$ cat src/rtl/mux_pkg.sv
// Shared types and helpers for the pipelined N-way select (mux_n_pipe)
// and its generic 2-entry skid buffer.
package mux_pkg;

    // Largest supported number of selectable inputs.
    localparam int MUX_MAX_INPUTS = 16;

    // Buffer occupancy, encoded as {skid_valid, main_valid}; 2'b10 never occurs.
    typedef enum logic [1:0] {
        EMPTY = 2'b00,
        ONE   = 2'b01,
        FULL  = 2'b11
    } skid_state_t;

    // Width of an encoded select for n inputs (at least 1 bit).
    function automatic int sel_bits(input int n);
        int w;
        w = 1;
        while (((1 << w) < n) && (w < $clog2(MUX_MAX_INPUTS)))
            w++;
        return w;
    endfunction

endpackage

$ cat src/rtl/skid_buf.sv
// Generic 2-entry valid/ready skid buffer: 1-cycle latency, full
// throughput, and an input ready that depends only on registered state.
module skid_buf
    import mux_pkg::*;
#(
    parameter int WIDTH = 8
) (
    input  logic             i_clk,
    input  logic             i_rst,
    input  logic [WIDTH-1:0] i_data,
    input  logic             i_valid,
    output logic             o_ready,
    output logic [WIDTH-1:0] o_data,
    output logic             o_valid,
    input  logic             i_ready
);

    skid_state_t      r_state;
    skid_state_t      w_state_nxt;
    logic [WIDTH-1:0] r_main;
    logic [WIDTH-1:0] r_skid;
    logic             w_accept;
    logic             w_drain;
    logic             w_load_main_in;
    logic             w_load_main_skid;
    logic             w_load_skid;

    // Ready drops while reset is held; otherwise only a full skid blocks input.
    assign o_ready  = ~r_state[1] & ~i_rst;
    assign o_valid  = r_state[0];
    assign o_data   = r_main;
    assign w_accept = i_valid & o_ready;
    assign w_drain  = o_valid & i_ready;

    // State register.
    // NOTE: sequential state uses non-blocking assignments so every flop samples pre-edge values.
    always_ff @(posedge i_clk or posedge i_rst) begin
        if (i_rst)
            r_state <= EMPTY;
        else
            r_state <= w_state_nxt;
    end

    // Next-state logic from the accept/drain handshakes.
    // NOTE: the default assignment at the top keeps this combinational block latch-free.
    always_comb begin
        w_state_nxt = r_state;
        case (r_state)
            EMPTY: if (w_accept) w_state_nxt = ONE;
            ONE: begin
                if (w_accept && !w_drain)
                    w_state_nxt = FULL;
                else if (!w_accept && w_drain)
                    w_state_nxt = EMPTY;
            end
            FULL:    if (w_drain) w_state_nxt = ONE;
            default: w_state_nxt = EMPTY;
        endcase
    end

    // Load enables for the main and skid registers.
    always_comb begin
        w_load_main_in   = 1'b0;
        w_load_main_skid = 1'b0;
        w_load_skid      = 1'b0;
        case (r_state)
            EMPTY: w_load_main_in = w_accept;
            ONE: begin
                w_load_main_in = w_accept & w_drain;
                w_load_skid    = w_accept & ~w_drain;
            end
            FULL:    w_load_main_skid = w_drain;
            default: ;
        endcase
    end

    // Data registers; the skid word moves to main before any new word can enter.
    // NOTE: the data registers are reset so the output word reads zero after reset.
    always_ff @(posedge i_clk or posedge i_rst) begin
        if (i_rst) begin
            r_main <= '0;
            r_skid <= '0;
        end else begin
            if (w_load_main_in)
                r_main <= i_data;
            else if (w_load_main_skid)
                r_main <= r_skid;
            if (w_load_skid)
                r_skid <= i_data;
        end
    end

endmodule

$ cat src/rtl/mux_n_pipe.sv
// Pipelined N-way word select: picks in_data[control] (word 0 when control
// is out of range), registers it with its select behind a skid buffer.
// Optional feature macro: MUX_N_PIPE_SEL_ERR_EN adds a sticky sel_err flag
// for out-of-range selects, cleared by sel_err_clr.
module mux_n_pipe
    import mux_pkg::*;
#(
    parameter  int NUM_BITS   = 32,
    parameter  int NUM_INPUTS = 4,
    localparam int SEL_BITS   = sel_bits(NUM_INPUTS)
) (
    input  logic                           CLK,
    input  logic                           RST,
    input  logic [NUM_INPUTS*NUM_BITS-1:0] in_data,
    input  logic [SEL_BITS-1:0]            control,
    input  logic                           in_valid,
    output logic                           in_ready,
    output logic [NUM_BITS-1:0]            out,
    output logic [SEL_BITS-1:0]            out_sel,
    output logic                           out_valid,
    input  logic                           out_ready
`ifdef MUX_N_PIPE_SEL_ERR_EN
    ,
    input  logic                           sel_err_clr,
    output logic                           sel_err
`endif
);

    localparam int PIPE_W = NUM_BITS + SEL_BITS;

    logic [NUM_BITS-1:0] w_word;
    logic [PIPE_W-1:0]   w_pipe_out;

    // Word select; anything not matching a real input falls back to word 0.
    always_comb begin
        w_word = in_data[NUM_BITS-1:0];
        for (int i = 0; i < NUM_INPUTS; i++) begin
            if (control == SEL_BITS'(i))
                w_word = in_data[i*NUM_BITS +: NUM_BITS];
        end
    end

    // The select travels with its word so out_sel always matches out.
    skid_buf #(
        .WIDTH (PIPE_W)
    ) u_skid_buf (
        .i_clk   (CLK),
        .i_rst   (RST),
        .i_data  ({control, w_word}),
        .i_valid (in_valid),
        .o_ready (in_ready),
        .o_data  (w_pipe_out),
        .o_valid (out_valid),
        .i_ready (out_ready)
    );

    assign out     = w_pipe_out[NUM_BITS-1:0];
    assign out_sel = w_pipe_out[PIPE_W-1:NUM_BITS];

`ifdef MUX_N_PIPE_SEL_ERR_EN
    logic w_accept;
    logic w_in_range;
    logic r_sel_err;

    assign w_accept   = in_valid & in_ready;
    assign w_in_range = (int'(control) < NUM_INPUTS);
    assign sel_err    = r_sel_err;

    // Sticky error flag; a new out-of-range accept wins over a clear.
    always_ff @(posedge CLK or posedge RST) begin
        if (RST)
            r_sel_err <= 1'b0;
        else if (w_accept && !w_in_range)
            r_sel_err <= 1'b1;
        else if (sel_err_clr)
            r_sel_err <= 1'b0;
    end
`endif

endmodule

$ cat config.mk
export PLATFORM = ihp-sg13g2
export DESIGN_NAME = mux_n_pipe
export DESIGN_NICKNAME = d
export VERILOG_FILES = /design/src/rtl/mux_pkg.sv /design/src/rtl/skid_buf.sv /design/src/rtl/mux_n_pipe.sv
export SDC_FILE = /design/constraint.sdc
export NUM_CORES = 1
export LEC_CHECK = 0
export CAP_MARGIN = 15
export CORE_ASPECT_RATIO = 0.5
export CORE_MARGIN = 35
export CORE_UTILIZATION = 63
export CTS_CLUSTER_SIZE = 5
export DETAILED_ROUTE_END_ITERATION = 6
export DONT_BUFFER_PORTS = 1
export PLACE_DENSITY = 0.83
export SYNTH_ARGS = -nofsm -noshare
export SYNTH_HDL_FRONTEND = slang
export SYNTH_SLANG_ARGS = --single-unit
$ cat constraint.sdc
create_clock -name CLK -period 1.7 [get_ports CLK]
set_input_delay 0.085 -clock CLK [delete_from_list [all_inputs] [get_ports CLK]]
set_output_delay 0.085 -clock CLK [all_outputs]
set_load 0.005 [all_outputs]
$ cat ihp-sg13g2_excerpts/config.mk
# Excerpt of ihp-sg13g2/config.mk
# The design's config.mk overrides what is set with ?=.
export DONT_USE_CELLS += \
sg13g2_lgcp_1 \
sg13g2_sighold \
sg13g2_slgcp_1 \
sg13g2_dfrbp_2
export IO_PLACER_V ?= Metal2
export IO_PLACER_H ?= Metal3
export CORE_MARGIN ?= 17.5
export PLACE_DENSITY ?= 0.65
export MIN_ROUTING_LAYER    ?= Metal2
export MAX_ROUTING_LAYER    ?= Metal5
$ cat ihp-sg13g2_excerpts/tech.lef
# Excerpt of ihp-sg13g2/lef/sg13g2_tech.lef
LAYER Metal1
  TYPE ROUTING ;
  DIRECTION HORIZONTAL ;
  PITCH 0.42 ;
  WIDTH 0.16 ;
END Metal1
LAYER Metal2
  TYPE ROUTING ;
  DIRECTION VERTICAL ;
  PITCH 0.48 ;
  WIDTH 0.20 ;
END Metal2
LAYER Metal3
  TYPE ROUTING ;
  DIRECTION HORIZONTAL ;
  PITCH 0.42 ;
  WIDTH 0.20 ;
END Metal3
LAYER Metal4
  TYPE ROUTING ;
  DIRECTION VERTICAL ;
  PITCH 0.48 ;
  WIDTH 0.20 ;
END Metal4
LAYER Metal5
  TYPE ROUTING ;
  DIRECTION HORIZONTAL ;
  PITCH 0.42 ;
  WIDTH 0.20 ;
END Metal5
# Excerpt of ihp-sg13g2/lef/sg13g2_stdcell.lef
SITE CoreSite
  CLASS CORE ;
  SIZE 0.48 BY 3.78 ;
END CoreSite
$ cat ihp-sg13g2_excerpts/setRC.tcl
# Excerpt of ihp-sg13g2/setRC.tcl
# kohm/um and pF/um, for estimates until the routed wires are extracted.
set_layer_rc -layer Metal2 -resistance 2.53519E-03 -capacitance 1.69121E-04
set_layer_rc -layer Metal3 -resistance 1.54329E-03 -capacitance 1.82832E-04
set_layer_rc -layer Metal4 -resistance 6.31424E-04 -capacitance 1.66454E-04
set_layer_rc -layer Metal5 -resistance 6.84051E-04 -capacitance 8.57431E-05
set_wire_rc -signal -resistance 2.07259E-03 -capacitance 1.73072E-04
set_wire_rc -clock -resistance 2.48603E-03 -capacitance 1.44812E-04
$ cat ihp-sg13g2_excerpts/cells.lib
/* Parts of the Liberty data used for synthesis and timing (excerpt, values as in the source). It
   holds, for a selection of cell families, the type with the most total area after synthesis (run
   1). It also covers part of the worst setup path after synthesis (run 1). Delay tables are given
   for some arcs of that path. Of an arc's conditions, only those that set its delay on the path are
   kept. Other cells, attributes and tables are omitted. */
/* ihp-sg13g2/lib/sg13g2_stdcell_typ_1p20V_25C.lib */
library (sg13g2_stdcell_typ_1p20V_25C) {
  delay_model : table_lookup;
  capacitive_load_unit (1,pf);
  leakage_power_unit : "1pW";
  time_unit : "1ns";
  voltage_unit : "1V";
  nom_temperature : 25;
  nom_voltage : 1.2;
  operating_conditions (sg13g2_stdcell_typ_1p20V_25C) {
    process : 1;
    temperature : 25;
    voltage : 1.2;
  }
  lu_table_template (TIMING_DELAY_7x7ds1) {
    variable_1 : input_net_transition;
    variable_2 : total_output_net_capacitance;
  }
  cell (sg13g2_a21o_1) {
    area : 12.7008;
    pin (X) {
      direction : "output";
      function : "((A1*A2)+B1)";
      timing () {
        related_pin : "A1";
        timing_sense : positive_unate;
        timing_type : combinational;
        when : "!B1";
        cell_rise (TIMING_DELAY_7x7ds1) {
          index_1 ("0.0186, 0.0966, 0.174, 0.3294, 0.6408, 1.263, 2.5074");
          index_2 ("0.001, 0.0234, 0.039, 0.0648, 0.108, 0.18, 0.3");
          values ( \
            "0.0807687, 0.15146, 0.195473, 0.267231, 0.386899, 0.586296, 0.918436", \
            "0.116643, 0.187459, 0.231451, 0.303439, 0.423359, 0.623019, 0.954578", \
            "0.142067, 0.214006, 0.258032, 0.330026, 0.450148, 0.649615, 0.981533", \
            "0.179515, 0.252822, 0.297045, 0.368987, 0.488854, 0.688005, 1.02054", \
            "0.23237, 0.310828, 0.354629, 0.426105, 0.545922, 0.745166, 1.07728", \
            "0.304206, 0.395567, 0.439475, 0.510596, 0.629839, 0.829268, 1.1608", \
            "0.396364, 0.507762, 0.554141, 0.625639, 0.74573, 0.944857, 1.27636" \
          );
        }
      }
    }
    pin (A1) {
      direction : "input";
      capacitance : 0.00271758;
    }
    pin (A2) {
      direction : "input";
      capacitance : 0.00280734;
    }
    pin (B1) {
      direction : "input";
      capacitance : 0.00263163;
    }
  }
  cell (sg13g2_a221oi_1) {
    area : 14.5152;
    cell_leakage_power : 157.856;
    pin (Y) {
      direction : "output";
      function : "!((A1*A2)+(B1*B2)+C1)";
    }
    pin (A1) {
      direction : "input";
      capacitance : 0.00296655;
    }
    pin (A2) {
      direction : "input";
      capacitance : 0.00300247;
    }
    pin (B1) {
      direction : "input";
      capacitance : 0.00292453;
    }
    pin (B2) {
      direction : "input";
      capacitance : 0.00302059;
    }
    pin (C1) {
      direction : "input";
      capacitance : 0.0028559;
    }
  }
  cell (sg13g2_buf_8) {
    area : 23.5872;
    cell_leakage_power : 692.69;
    pin (X) {
      direction : "output";
      function : "A";
    }
    pin (A) {
      direction : "input";
      capacitance : 0.00856578;
    }
  }
  cell (sg13g2_dfrbpq_1) {
    area : 48.9888;
    cell_leakage_power : 510.516;
    pin (Q) {
      direction : "output";
      function : "IQ";
    }
    pin (CLK) {
      direction : "input";
      capacitance : 0.00276968;
    }
    pin (D) {
      direction : "input";
      capacitance : 0.00141962;
    }
    pin (RESET_B) {
      direction : "input";
      capacitance : 0.00508666;
    }
    ff (IQ,IQN) {
      clear : "RESET_B'";
      clocked_on : "CLK";
      next_state : "D";
    }
  }
  cell (sg13g2_inv_2) {
    area : 7.2576;
    pin (Y) {
      direction : "output";
      function : "!(A)";
      timing () {
        related_pin : "A";
        timing_sense : negative_unate;
        timing_type : combinational;
        cell_rise (TIMING_DELAY_7x7ds1) {
          index_1 ("0.0186, 0.0966, 0.174, 0.3294, 0.6408, 1.263, 2.5074");
          index_2 ("0.001, 0.0468, 0.078, 0.1296, 0.216, 0.36, 0.6");
          values ( \
            "0.0178818, 0.0843021, 0.127549, 0.198992, 0.318416, 0.517816, 0.849262", \
            "0.0336635, 0.126716, 0.171697, 0.243441, 0.362913, 0.562381, 0.893961", \
            "0.0413265, 0.160105, 0.210484, 0.285225, 0.40538, 0.604393, 0.936297", \
            "0.0504743, 0.212087, 0.275556, 0.362528, 0.490817, 0.692684, 1.02415", \
            "0.0607632, 0.287058, 0.372857, 0.486796, 0.641531, 0.862875, 1.20346", \
            "0.0707555, 0.383972, 0.507, 0.661913, 0.86813, 1.14253, 1.5285", \
            "0.0768273, 0.504002, 0.678295, 0.903117, 1.18919, 1.56176, 2.05379" \
          );
        }
      }
    }
    pin (A) {
      direction : "input";
      capacitance : 0.00567488;
    }
  }
  cell (sg13g2_mux2_1) {
    area : 18.144;
    pin (X) {
      direction : "output";
      function : "(!S*A0)+(S*A1)";
      timing () {
        related_pin : "S";
        timing_sense : negative_unate;
        timing_type : combinational;
        when : "(A0 * !A1)";
        cell_fall (TIMING_DELAY_7x7ds1) {
          index_1 ("0.0186, 0.0966, 0.174, 0.3294, 0.6408, 1.263, 2.5074");
          index_2 ("0.001, 0.0234, 0.039, 0.0648, 0.108, 0.18, 0.3");
          values ( \
            "0.138607, 0.204684, 0.240811, 0.299048, 0.395457, 0.555442, 0.821987", \
            "0.171992, 0.237997, 0.274246, 0.332492, 0.428918, 0.58914, 0.855724", \
            "0.193266, 0.259153, 0.295551, 0.353757, 0.450214, 0.610351, 0.876965", \
            "0.223782, 0.289763, 0.326061, 0.384371, 0.480781, 0.640974, 0.90745", \
            "0.268417, 0.334422, 0.370815, 0.429111, 0.525507, 0.685743, 0.952196", \
            "0.330238, 0.396961, 0.433315, 0.491585, 0.588106, 0.748273, 1.01484", \
            "0.412935, 0.481315, 0.517845, 0.576458, 0.672935, 0.833431, 1.0999" \
          );
        }
      }
    }
    pin (A0) {
      direction : "input";
      capacitance : 0.00278055;
    }
    pin (A1) {
      direction : "input";
      capacitance : 0.00288461;
    }
    pin (S) {
      direction : "input";
      capacitance : 0.00505031;
    }
  }
  cell (sg13g2_mux4_1) {
    area : 38.1024;
    cell_leakage_power : 464.975;
    pin (X) {
      direction : "output";
      function : "(A0*(!S0*!S1))+(A1*(S0*!S1))+(A2*(!S0*S1))+(A3*(S0*S1))";
    }
    pin (A0) {
      direction : "input";
      capacitance : 0.0027824;
    }
    pin (A1) {
      direction : "input";
      capacitance : 0.00275974;
    }
    pin (A2) {
      direction : "input";
      capacitance : 0.00278105;
    }
    pin (A3) {
      direction : "input";
      capacitance : 0.00284281;
    }
    pin (S0) {
      direction : "input";
      capacitance : 0.00824878;
    }
    pin (S1) {
      direction : "input";
      capacitance : 0.00501805;
    }
  }
  cell (sg13g2_nor2_1) {
    area : 7.2576;
    cell_leakage_power : 82.9235;
    pin (Y) {
      direction : "output";
      function : "!(A+B)";
    }
    pin (A) {
      direction : "input";
      capacitance : 0.00304068;
    }
    pin (B) {
      direction : "input";
      capacitance : 0.00291906;
    }
  }
}
Word level (Yosys, flattened, before mapping):

Index checks and enable logic that the tools add are counted.

* output and inout port bits: 36
* word-level logic and storage cells: 39
* input bits: 134
* flip-flop bits (word level): 70

* mux-type cells: 13
* reduce and logical (&&, ||, !) cells: 7
* equality and inequality tests: 8
* bitwise logic cells: 8

Operators with widths (number)
* two-way mux 32 bit: 3
* two-way mux 34 bit: 2
* two-way mux 2 bit: 4
* equality test 2 bit (second input constant): 3
* one-hot mux 2 bit (3 select lines): 1
* AND 1 bit: 5
* equality test 2 x 1 -> 1 bit (second input constant): 2
* != test 2 x 1 -> 1 bit (second input constant): 2
* != test 3 x 1 -> 1 bit (second input constant): 1
* inverter 1 bit: 3
* AND reduction 3 bit: 1
* logical AND 1 bit: 2
* zero test 1 bit: 2
* zero test 2 bit: 1
* two-way mux 1 bit: 2
* one-hot mux 1 bit (2 select lines): 1
* nonzero test 2 bit: 1

Logic depth before layout (Yosys ltp):

Gate-level depths: netlist (run 1).

* depth after elaboration: 8
* mapped depth: 7
* gate-level depth less buffers: 4

Cells and area by module:

Synthesis (run 1) repeated with hierarchy kept, for this count alone.

* cells, all modules: 309
* area, all modules: 7296.2 sq um

Modules (own cells, without submodules)
* skid_buf: times used 1, cells an instance 269, area an instance 5842.9 sq um
* mux_n_pipe: times used 1, cells an instance 40, area an instance 1453.3 sq um

Worst setup path after synthesis (run 1):

No wires, ideal clock.

* kind: input to register
* start: input port RST
* end: register u_skid_buf.r_main[32] (netlist: u_skid_buf.o_data[32])
* data arrival time: 1.293 ns
* slack: 0.285 ns
* stages on the path: 6
* setup time: 0.122 ns
* cell sequence: inv_2 -> a21o_1 -> buf_2 -> and2_1 -> buf_4 -> mux2_1

* word-level cells in the longest chain between the ends: 6

RTL lines
* from (decl): RTL line mux_n_pipe.sv:13 `input logic RST,`
* inverter 1 bit *: RTL line skid_buf.sv:29 `assign o_ready = ~r_state[1] & ~i_rst;`
* AND 1 bit *: RTL line skid_buf.sv:29
* AND 1 bit *: RTL line skid_buf.sv:32 `assign w_accept = i_valid & o_ready;`
* AND 1 bit: RTL line skid_buf.sv:69 `w_load_main_in = w_accept & w_drain;`
* one-hot mux 1 bit (2 select lines) *: RTL line skid_buf.sv:66 `case (r_state)`
* two-way mux 34 bit / nonzero test 2 bit (equally long branches)
* to (signal assigned): RTL line skid_buf.sv:85 `r_main <= i_data;`
* to (signal assigned): RTL line skid_buf.sv:87 `r_main <= r_skid;`
* to (decl): RTL line skid_buf.sv:20 `logic [WIDTH-1:0] r_main;`

Every way passes the cells marked *; elsewhere a longest branch is shown, timed or not.
A chain may end at the register's enable or synchronous reset.

Worst setup path in the final report (run 1):

* start: register u_skid_buf.r_state[0]
* end: register u_skid_buf.r_main[19] (netlist: u_skid_buf.o_data[19])

* word-level cells in the longest chain between the ends: 4

RTL lines
* from (decl): RTL line skid_buf.sv:18 `skid_state_t r_state;`
* from (signal assigned): RTL line skid_buf.sv:41 `r_state <= w_state_nxt;`
* AND 1 bit: RTL line skid_buf.sv:33 `assign w_drain = o_valid & i_ready;`
* AND 1 bit: RTL line skid_buf.sv:69
* one-hot mux 1 bit (2 select lines): RTL line skid_buf.sv:66
* two-way mux 34 bit / nonzero test 2 bit (equally long branches)

Several ways; a longest one is shown, not always the timed one.

Use of the excerpt's cells after synthesis (run 1):

Cells by type
* dfrbpq_1: number 70, area of all instances 3429.2 sq um
* mux4_1: number 32, area of all instances 1219.3 sq um
* mux2_1: number 36, area of all instances 653.2 sq um
* a221oi_1: number 32, area of all instances 464.5 sq um
* buf_8: number 12, area of all instances 283.0 sq um
* nor2_1: number 32, area of all instances 232.2 sq um
* a21o_1: number 2, area of all instances 25.4 sq um
* inv_2: number 1, area of all instances 7.3 sq um
* other types (15): number 101, area of all instances 919.8 sq um
* all cells: number 318, area of all instances 7233.9 sq um

Cell delays on the worst setup path before layout (run 1):

No wires, ideal clock.

* kind: input to register
* input arrival: 0.0850 ns

Arc by arc
* inv_2: timing arc A->Y, edges fall->rise, slew at the input 0.0000 ns, fanout 71, load 0.3595 pF, arc delay 0.5065 ns
* a21o_1: timing arc A1->X, edges rise->rise, slew at the input 0.7283 ns, fanout 1, load 0.0027 pF, arc delay 0.2484 ns
* buf_2: timing arc A->X, edges rise->rise, slew at the input 0.0464 ns, fanout 7, load 0.0184 pF, arc delay 0.0962 ns
* and2_1: timing arc A->X, edges rise->rise, slew at the input 0.0496 ns, fanout 1, load 0.0039 pF, arc delay 0.0879 ns
* buf_4: timing arc A->X, edges rise->rise, slew at the input 0.0314 ns, fanout 7, load 0.0425 pF, arc delay 0.1117 ns
* mux2_1: timing arc S->X, edges rise->fall, slew at the input 0.0588 ns, fanout 1, load 0.0014 pF, arc delay 0.1571 ns

* data arrival time: 1.2928 ns
* required time: 1.5782 ns
* slack: 0.2853 ns

==> out/metrics.yaml, run 1 <==
logic_synthesis:
  synth_fp_nets: 452
  synth_mux_area_share_pct: 25.88
  syn_area_per_cell_um2: 22.75
  ys_ff_latch: 70
  yosys.area_share.simple_pct: 4.590
  synth.cell_area_um2: 7234
  synth_comb_area_leader: "multiplexers"
  synth_xor_area_share_pct: 0
  synth_cells: 318
  ys_types: 23
  synth-seq-area-share_pct: 47.40
  synth_warnings: 1
  synth_compound_area_share_pct: 11.29
clock_network:
  cts.sinks: 70
  insertion_delay_ns: 0.30
  htree_levels: 4
  cts_buffers: 17
  path_clk_slew_ns: 0.03
  cts_root_buf: "buf_8"
  tritoncts: "done"
  clockBufferDepth: 2
final_layout:
  fill_cells: 431
  post-route-cell-area_um2: 7815
  drive_above_1_share_pct: 6.742
  seqCellArea_um2: 3429
  area_delta_synth_final_pct: 8.026
  multiInputGateArea_um2: 3021
  nets: 482
  utilization_pct: 71.96
  instances_no_fill: 356
  antenna_cells: 0
timing:
  worst_pin_slew_ns: 0.2592
  setup_viol: 0
  skew_ns: 0.008580
  rsz0062_at_grt: "false"
  fmax_mhz: 722.7
  tns_ns: 0
  hold_viol_final: 0
  period_minus_slack_ns: 1.384
  drv_slew: 0
  maxSlewHeadroom_pct: 89.66
  min_period_over_period_pct: 81.39
  drv_fanout: 1
die:
  ios: 170
  die_h_um: 145.8
  tap-cell-count: 0
  fp-row-count: 19
  initial_utilization_pct: 66.62
  core_um2: 10860
  die_area_um2: 32290
  die_x_um: 221.5
detailed_routing:
  drtIter0Drc: 225
  route.metal4.wl_um: 477
  wl_per_cell_um: 50.42
  drc: 0
  dr.pass1.iters: 4
  via_per_inst: 7.596
  vias: 2704
  routedLengthmetal2_um: 9036
  postRouteAntennaNets: 0
  drt-total-wl_um: 17950
  metal3_length_um: 8436
critical_path:
  critPathSlowestCell: "dfrbpq_1"
  cp.required_ns: 1.84
  cp.arrival_ns: 1.52
  crit_fanout: 8
  crit_path_frequent_cell: "buf_1"
  path_cells: "nor2b_2, a21oi_2, and2_1, buf_1, buf_1, a221oi_1"
  start_kind: "flip-flop"
  crit_path_end_kind: "flip-flop"
  criticalPathCategory: "reg -> reg"
  cpPeakStageDelay_ns: 0.24
grt:
  grt_pass1_vias: 2997
  grt_max_degree: 35
  track_usage_pct: 7.230
  grt_pass1_wl_um: 25130
  antenna_found_initial: 0
  overflow: 0
run:
  maxCapViolations: 0
power:
  cellLeakagePower_nw: 256.9
  irDropWorstVdd_mv: 10.53
  powerDensity_nw_per_um2: 731.5
placement:
  dp_cells: 324
  place_congestion: 0.6353
  post_dp_cell_area_um2: 6929
  dpl.hpwl_um: 14450
  port_buffers: 0
status:
  violations: "max-fanout violations"
  status: "finished, violations left"
hold_path:
  hp-class: "in -> reg"
## sequential cells by signal (all words and copies together), names as in the netlist
signal              count
u_skid_buf.r_skid      34
u_skid_buf.o_data      34
u_skid_buf.r_state      2
## routing by layer
metal / global-route usage [%] / part of all wire (%) / vias to the layer above
Metal5: 0 / 0 / -
Metal1: - / - / 1330
Metal4: 0 / 2.7 / 0
Metal3: 12.30 / 47 / 69
Metal2: 17.05 / 50 / 1305
## cell families (layout without fill, tap and decap cells)
group	count (synthesis)	count (layout)
buffers and inverters	69	107
muxes	68	68
DFF	70	70
AOI/OAI and AO/OA	69	69
and+or+nand+nor	42	42
## through the flow
stage,hold WS [ns],power [mW],worst slack (ns)
CTS,0.03900,5.741,0.3216
global placement,0.2073,3.674,0.4618
global route,0.04108,5.900,0.2203
finish,0.02370,5.717,0.3163
floorplan,0.1948,3.554,0.2853
detailed placement,0.2092,3.718,0.3719
## repair_timing
| action | in CTS | in global routing |
|---|---|---|
| hold endpoints to repair | 7 | 0 |
| hold buffers | 5 | 0 |
| setup buffers | 0 | 0 |
| resized for setup | 0 | 0 |
## cell usage after synthesis
library cell,count,share of area [%]
a21oi_1,32,4.0
nor2_2,1,0.15
inv_1,37,2.8
nor2b_2,1,0.18
nand3_1,1,0.13
buf_1,3,0.30
and2_1,3,0.38
buf_16,3,1.9
buf_8,12,3.9
a21o_1,2,0.35
buf_2,10,1.3
dfrbpq_1,70,47
and2_2,1,0.15
buf_4,3,0.60
nand2_2,1,0.15
nand2b_1,2,0.25
a221oi_1,32,6.4
mux4_1,32,17
a22oi_1,2,0.30
nor2_1,32,3.2
a21oi_2,1,0.20
inv_2,1,0.10
mux2_1,36,9.0
## area by class of cell
cell class              count  share of cell area (%)
multi-input cells         179                   38.66
repair buffers             42                   4.504
clock inverters            10                  0.6965
flip-flops and latches     70                   43.88
clock buffers              17                   9.589
inverters                  38                   2.670
## worst max-delay path: cells and delay by family, from the launching register on
kind / cells / cell delay, ns
AO/OA/AOI/OAI: 2 / 0.27
flip-flops: 1 / 0.24
AND/OR/NAND/NOR: 2 / 0.34
buffers and inverters: 2 / 0.37
## final timing paths
path,start,to,slack (ns),depth (start not counted)
setup / recovery,u_skid_buf.r_state[0],u_skid_buf.o_data[19],0.32,6
setup reg to reg,u_skid_buf.r_state[0],u_skid_buf.o_data[19],0.32,6
hold / removal,control[0],u_skid_buf.o_data[32],0.02,3
hold reg to reg,u_skid_buf.o_data[31],u_skid_buf.o_data[31],0.31,2
min in group asynchronous,RST,u_skid_buf.o_data[0],0.37,2
max in group asynchronous,RST,u_skid_buf.r_skid[25],0.54,5
## cells in the final DEF (no fill, tap or decap), drive strengths merged
master       instances
nand2b               2
inv                 48
a21o                 2
nor2b                1
nand3                1
nor2                33
and2                 4
a22oi                2
a221oi              32
mux4                32
buf                 54
dfrbpq              70
dlygate4sd3          5
mux2                36
nand2                1
a21oi               33
## power by group
group	switching, mW	internal (mW)	total, mW
Clock	0.575	1.42	2.00
Sequential	0.243	2.86	3.10
Combinational	0.269	0.345	0.614
Total	1.09	4.63	5.72
Power figures use the tool's default switching activity.
==> run 2: changes to the inputs <==
--- a/config.mk
+++ b/config.mk
@@ -8,11 +8,11 @@
 export CAP_MARGIN = 15
 export CORE_ASPECT_RATIO = 0.5
 export CORE_MARGIN = 35
-export CORE_UTILIZATION = 63
+export CORE_UTILIZATION = 57
 export CTS_CLUSTER_SIZE = 5
 export DETAILED_ROUTE_END_ITERATION = 6
 export DONT_BUFFER_PORTS = 1
-export PLACE_DENSITY = 0.83
+export PLACE_DENSITY = 0.79
 export SYNTH_ARGS = -nofsm -noshare
 export SYNTH_HDL_FRONTEND = slang
 export SYNTH_SLANG_ARGS = --single-unit
==> constraint.sdc (replaced) <==
create_clock -name CLK -period 1.1 [get_ports CLK]
set_input_delay 0.055 -clock CLK [delete_from_list [all_inputs] [get_ports CLK]]
set_output_delay 0.055 -clock CLK [all_outputs]
set_load 0.005 [all_outputs]
==> run 2 against run 1 <==
The flow still finishes with violations (max-fanout violations). Design area rose by 1.8%. Sequential power rose by 55%. Via count rose by 1.6%. Maximum frequency rose by 30%. First-iteration DRC count fell by 25%. Critical endpoint is now u_skid_buf.o_data[17]. Largest cell class unchanged. Largest power group unchanged.
==> out/metrics.yaml, run 2 (same netlist as run 1, synthesis figures left out) <==
power:
  internal-power_mw: 7.176  # was 4.629 mW
  p_sw_mw: 1.714  # was 1.087 mW
  pwr-share-comb_pct: 11.0  # was 10.7%
  cellLeakagePower_nw: 319.1  # was 256.9 nW
  irDropWorstVdd_mv: 9.669  # was 10.53 mV
  p_clk_share_pct: 35.0  # about the same
  p_seq_share_pct: 54.0  # was 54.3%
  power_mw: 8.890  # was 5.717 mW
  powerDensity_nw_per_um2: 1118  # was 731.5 nW/um2
  swShare_pct: 19.28  # was 19.02%
critical_path:
  crit_fanout: 8  # unchanged
  critPathSlowestCell: "dfrbpq_1"  # unchanged
  crit_start: "u_skid_buf.r_state[1]"  # was u_skid_buf.r_state[0]
  rr_worst_depth: 6  # unchanged
  cp.depth: 6  # unchanged
  cpPeakStageDelay_ns: 0.21  # was 0.24 ns
  r2r_start: "u_skid_buf.r_state[1]"  # was u_skid_buf.r_state[0]
  criticalPathCategory: "reg -> reg"  # unchanged
  crit_path_end_kind: "flip-flop"  # unchanged
  r2r_end: "u_skid_buf.o_data[17]"  # was u_skid_buf.o_data[19]
  crit_family: "simple AND/OR/NAND/NOR gates"  # was buffers and inverters
  start_kind: "flip-flop"  # unchanged
  path_cells: "nor2_2, and2_2, buf_1, buf_2, nor2_1, a221oi_1"  # was nor2b_2, a21oi_2, and2_1, buf_1, buf_1, a221oi_1
  endpoint: "u_skid_buf.o_data[17]"  # was u_skid_buf.o_data[19]
  cp.buffers_inverters: 2  # unchanged
  cp.arrival_ns: 1.20  # was 1.52 ns
  worst-r2r-setup-slack_ns: 0.04  # was 0.32 ns
  cp.required_ns: 1.24  # was 1.84 ns
clock_network:
  cts_root_buf: "buf_8"  # unchanged
  insertion_delay_ns: 0.29  # was 0.30 ns
  clockBufferDepth: 2  # unchanged
  path_clk_slew_ns: 0.03  # about the same
  htree_levels: 4  # unchanged
  cts.sinks: 70  # unchanged
  tritoncts: "done"  # unchanged
  cts_buffers: 17  # unchanged
grt:
  track_usage_pct: 6.897  # was 7.230%
  grt_pass1_wl_um: 25280  # was 25130 um
  grt_max_degree: 35  # unchanged
  overflow: 0  # unchanged
  antenna_found_initial: 0  # unchanged
  grt_pass1_vias: 3015  # was 2997
status:
  violations: "max-fanout violations"  # unchanged
  status: "finished, violations left"  # unchanged
timing:
  hold_slack_ns: 0.008826  # was 0.02370 ns
  setup_viol: 0  # unchanged
  drv_slew: 0  # unchanged
  hold_viol_final: 0  # unchanged
  fmax_mhz: 942.7  # was 722.7 MHz
  rsz0062_at_grt: "true"  # was false
  min_period_over_period_pct: 96.44  # was 81.39%
  skew_ns: 0.005976  # was 0.008580 ns
  drv_fanout: 1  # unchanged
  worst_pin_slew_ns: 0.2330  # was 0.2592 ns
  period_minus_slack_ns: 1.061  # was 1.384 ns
  maxSlewHeadroom_pct: 90.71  # was 89.66%
die:
  ios: 170  # unchanged
  fp-row-count: 20  # was 19
  core_um2: 12010  # was 10860 um2
  die_area_um2: 34320  # was 32290 um2
  tap-cell-count: 0  # unchanged
  die_h_um: 149.7  # was 145.8 um
  initial_utilization_pct: 60.23  # was 66.62%
  die_x_um: 229.3  # was 221.5 um
detailed_routing:
  drc: 0  # unchanged
  wl_per_cell_um: 50.01  # was 50.42 um
  dr.pass1.iters: 4  # unchanged
  vias: 2748  # was 2704
  via_per_inst: 7.488  # was 7.596
  drtIter0Drc: 169  # was 225
  postRouteAntennaNets: 0  # unchanged
  drt-total-wl_um: 18350  # was 17950 um
final_layout:
  area_delta_synth_final_pct: 9.957  # was 8.026%
  mostFrequentLayoutCell: "dfrbpq_1"  # unchanged
  utilization_pct: 66.22  # was 71.96%
  layout_common_cells: "dfrbpq_1, inv_1, mux2_1"  # was dfrbpq_1, inv_1, mux2_1, buf_1
  post-route-cell-area_um2: 7954  # was 7815 um2
  nets: 493  # was 482
  antenna_cells: 0  # unchanged
  fill_cells: 528  # was 431
  drive_above_1_share_pct: 12.26  # was 6.742%
  instances_no_fill: 367  # was 356
placement:
  place_congestion: 0.5973  # was 0.6353
  dpl.hpwl_um: 14950  # was 14450 um
  post_dp_cell_area_um2: 7060  # was 6929 um2
  dp_cells: 336  # was 324
  port_buffers: 0  # unchanged
hold_path:
  hp-class: "in -> reg"  # unchanged
run:
  maxCapViolations: 0  # unchanged
run 2: layout make-up:
| cell class | count | area [um2] | area share (%) |
|---|---|---|---|
| flip-flops and latches | 70 | 3429 | 43.11 |
| inverters | 38 | 212.3 | 2.669 |
| repair buffers | 53 | 486.3 | 6.113 |
| clock buffers | 17 | 749.3 | 9.421 |
| multi-input cells | 179 | 3023 | 38.00 |
| clock inverters | 10 | 54.43 | 0.6843 |
run 2: stage by stage:
step | setup WS (ns) | setup TNS [ns]
after floorplan | 0.02487 | 0
after global placement | 0.07660 | 0
after detailed placement | -0.02187 | -0.04187
after CTS | 0.01189 | 0
after global routing | -0.01331 | -0.05377
final | 0.03921 | 0
run 2: tightest hold or removal path: cells and delay by family:
family	cells	cell delay [ns]
multiplexers	1	0.11
AO/OA/AOI/OAI	1	0.06
buffers and inverters	1	0.03
run 2: how the worst min path moves through the flow:
stage / cells past startpoint / endpoint / slack, ns / startpoint
after floorplan: 1 / in_ready / 0.13 / RST
final: 3 / u_skid_buf.o_data[33] / 0.009 / control[1]
after CTS: 3 / u_skid_buf.o_data[33] / 0.002 / in_valid
after detailed placement: 1 / u_skid_buf.o_data[27] / 0.22 / RST
after global routing: 3 / u_skid_buf.o_data[33] / 0.03 / in_valid
after global placement: 1 / u_skid_buf.o_data[12] / 0.21 / RST
run 2: what timing repair did:
item	CTS	global route
hold buffers	4	0
pin swaps	0	1
gates cloned	0	0
gates resized for setup	6	6
endpoints found under the setup margin	13	30
hold endpoints to repair	7	0
setup buffers	0	0
run 2: routing by layer:
layer,share of wire [%],routed length (um),track usage (%)
Metal5,0,0,0
Metal4,2.4,439,0.3323
Metal3,44,8142,11.11
Metal2,53,9772,16.81
run 2: power by group through the flow:
stage	clock [mW]	combinational, mW	sequential, mW
floorplan	0	0.859	4.63
global placement	0	0.885	4.83
detailed placement	0	0.938	4.85
CTS	3.13	0.961	4.83
global route	3.23	1.07	4.87
finish	3.11	0.977	4.80
==> run 3: changes to the inputs <==
--- a/config.mk
+++ b/config.mk
@@ -6,9 +6,11 @@
 export NUM_CORES = 1
 export LEC_CHECK = 0
 export CAP_MARGIN = 15
+export CELL_PAD_IN_SITES_DETAIL_PLACEMENT = 0
+export CELL_PAD_IN_SITES_GLOBAL_PLACEMENT = 2
 export CORE_ASPECT_RATIO = 0.5
 export CORE_MARGIN = 35
-export CORE_UTILIZATION = 57
+export CORE_UTILIZATION = 38
 export CTS_CLUSTER_SIZE = 5
 export DETAILED_ROUTE_END_ITERATION = 6
 export DONT_BUFFER_PORTS = 1
@@ -16,3 +18,4 @@
 export SYNTH_ARGS = -nofsm -noshare
 export SYNTH_HDL_FRONTEND = slang
 export SYNTH_SLANG_ARGS = --single-unit
+export TNS_END_PERCENT = 20
==> constraint.sdc (replaced) <==
create_clock -name CLK -period 1.1 [get_ports CLK]
set_input_delay 0.33 -clock CLK [delete_from_list [all_inputs] [get_ports CLK]]
set_output_delay 0.33 -clock CLK [all_outputs]
set_load 0.005 [all_outputs]
==> run 3 against run 2 <==
Sequential share of layout area down 1.2 points. Non-clock buffer count grew 7. Design area increased by 2.9%. Global-route usage fell by 1.3 points. Combinational power hardly changed. First-iteration DRC count shrank 31%. Highest routed layer unchanged. Hold slack gained 0.15 ns. Maximum frequency rose by 3.3%. The run still ends with max-fanout violations unresolved. Via count rose by 0.91%.
==> out/metrics.yaml, run 3 (same netlist as run 1, synthesis figures left out) <==
critical_path:
  cp.depth: 2  # was 6
  worst-r2r-setup-slack_ns: 0.08  # was 0.04 ns
  crit_path_end_kind: "output port"  # was flip-flop
  critPathSlowestCell: "dfrbpq_1"  # unchanged
  cp.buffers_inverters: 1  # was 2
  rr_worst_depth: 6  # unchanged
  crit_fanout: 4  # was 8
  r2r_start: "u_skid_buf.r_state[1]"  # unchanged
  criticalPathCategory: "reg -> out"  # was reg -> reg
  cp.arrival_ns: 0.70  # was 1.20 ns
  cp.required_ns: 0.77  # was 1.24 ns
  path_cells: "nor2_2, buf_1"  # was nor2_2, and2_2, buf_1, buf_2, nor2_1, a221oi_1
  r2r_end: "u_skid_buf.o_data[4]"  # was u_skid_buf.o_data[17]
  crit_family: "flip-flops"  # was simple AND/OR/NAND/NOR gates
  start_kind: "flip-flop"  # unchanged
  cpPeakStageDelay_ns: 0.21  # about the same
placement:
  dpl.hpwl_um: 15900  # was 14950 um
  post_dp_cell_area_um2: 7377  # was 7060 um2
  port_buffers: 0  # unchanged
  place_congestion: 0.5286  # was 0.5973
  pre_cts_ws_ns: 0.002113  # was -0.02187 ns
timing:
  hold_slack_ns: 0.1598  # was 0.008826 ns
  maxSlewHeadroom_pct: 90.33  # was 90.71%
  drv_slew: 0  # unchanged
  tns_ns: 0  # unchanged
  worst_pin_slew_ns: 0.2424  # was 0.2330 ns
  period_minus_slack_ns: 1.027  # was 1.061 ns
  setup_viol: 0  # unchanged
  fmax_mhz: 973.3  # was 942.7 MHz
  min_period_over_period_pct: 93.40  # was 96.44%
  drv_fanout: 1  # unchanged
  skew_ns: 0.003805  # was 0.005976 ns
  rsz0062_at_grt: "false"  # was true
  setup_ws_ns: 0.07262  # was 0.03921 ns
  hold_viol_final: 0  # unchanged
clock_network:
  cts_buffers: 17  # unchanged
  ctsResizeCount: 0  # was 6
  cts_root_buf: "buf_8"  # unchanged
  path_clk_slew_ns: 0.03  # about the same
  insertion_delay_ns: 0.29  # about the same
  clockBufferDepth: 2  # unchanged
  ctsHoldBuffers: 0  # was 4
  tritoncts: "done"  # unchanged
  cts_setup_buffers: 0  # unchanged
  htree_levels: 4  # unchanged
  cts.sinks: 70  # unchanged
power:
  power_mw: 8.893  # was 8.890 mW
  p_clk_share_pct: 34.8  # was 35.0%
  powerDensity_nw_per_um2: 1087  # was 1118 nW/um2
  swShare_pct: 18.91  # was 19.28%
  pwr-share-comb_pct: 11.3  # was 11.0%
  cellLeakagePower_nw: 705.6  # was 319.1 nW
  p_seq_share_pct: 53.9  # was 54.0%
  p_sw_mw: 1.682  # was 1.714 mW
  irDropWorstVdd_mv: 28.95  # was 9.669 mV
  internal-power_mw: 7.210  # was 7.176 mW
die:
  die_area_um2: 44420  # was 34320 um2
  initial_utilization_pct: 39.28  # was 60.23%
  die_x_um: 265.1  # was 229.3 um
  core_um2: 18420  # was 12010 um2
  tap-cell-count: 0  # unchanged
  ios: 170  # unchanged
  die_h_um: 167.6  # was 149.7 um
  fp-row-count: 25  # was 20
detailed_routing:
  drc: 0  # unchanged
  wl_per_cell_um: 51.05  # was 50.01 um
  drt-total-wl_um: 19090  # was 18350 um
  drtIter0Drc: 116  # was 169
  dr.pass1.iters: 4  # unchanged
  via_per_inst: 7.414  # was 7.488
  postRouteAntennaNets: 0  # unchanged
  vias: 2773  # was 2748
grt:
  grt_use_metal3_pct: 7.531  # was 11.11%
  overflow: 0  # unchanged
  track_usage_pct: 5.577  # was 6.897%
  grt_pass1_vias: 2987  # was 3015
  metal4_usage_pct: 0  # was 0.3323%
  grt_pass1_wl_um: 26470  # was 25280 um
  antenna_found_initial: 0  # unchanged
  gr-max-usage-layer: "Metal2"  # unchanged
  grt_max_degree: 35  # unchanged
  grt_util_metal2_pct: 15.56  # was 16.81%
status:
  status: "finished, violations left"  # unchanged
  violations: "max-fanout violations"  # unchanged
final_layout:
  area_delta_synth_final_pct: 13.09  # was 9.957%
  mostFrequentLayoutCell: "dfrbpq_1"  # unchanged
  antenna_cells: 0  # unchanged
  drive_above_1_share_pct: 13.90  # was 12.26%
  layout_common_cells: "dfrbpq_1, inv_1, mux2_1"  # unchanged
  nets: 500  # was 493
  post-route-cell-area_um2: 8181  # was 7954 um2
run:
  maxCapViolations: 0  # unchanged
hold_path:
  hp-class: "in -> async"  # was in -> reg
## run 3: through the flow
stage | util [%] | instances
floorplan | - | 318
global placement | 40.06 | 347
detailed placement | 40.06 | 347
CTS | 44.42 | 374
global route | 44.42 | 374
finish | 44.42 | 374
## run 3: worst max path at each step
stage	slack (ns)	startpoint	end
after detailed placement	0.002	RST	u_skid_buf.o_data[4]
after global routing	0.001	u_skid_buf.r_state[0]	u_skid_buf.o_data[15]
final	0.07	u_skid_buf.r_state[1]	in_ready
after floorplan	0.00008	RST	u_skid_buf.o_data[10]
after global placement	0.04	RST	u_skid_buf.o_data[31]
after CTS	0.05	u_skid_buf.r_state[1]	in_ready
## run 3: layout make-up
type	count	area, um2
Timing Repair Buffer	60	691.3
Clock buffer	17	749.3
Fill cell	1043	10240
Clock inverter	10	54.43
Multi-Input combinational cell	179	3021
Sequential cell	70	3429
Inverter	38	235.9
## run 3: worst reg2reg max path, stage by stage, from the launching register on
cell and delay (ns):
dfrbpq_1 0.22, nor2_2 0.06, and2_2 0.12, and2_1 0.13
buf_8 0.10, buf_1 0.09, a221oi_1 0.15
## run 3: power by group through the flow
stage	Sequential [mW]	Combinational, mW	Clock [mW]
after floorplan	4.63	0.865	0
after CTS	4.83	1.01	3.14
after global routing	4.87	1.10	3.24
final	4.79	1.01	3.09
after detailed placement	4.85	0.998	0
after global placement	4.84	0.963	0
## run 3: metal layers
metal | part of all wire, % | wire (um)
Metal2 | 62 | 11790
Metal3 | 36 | 6926
Metal4 | 2.0 | 373
Metal5 | 0 | 0
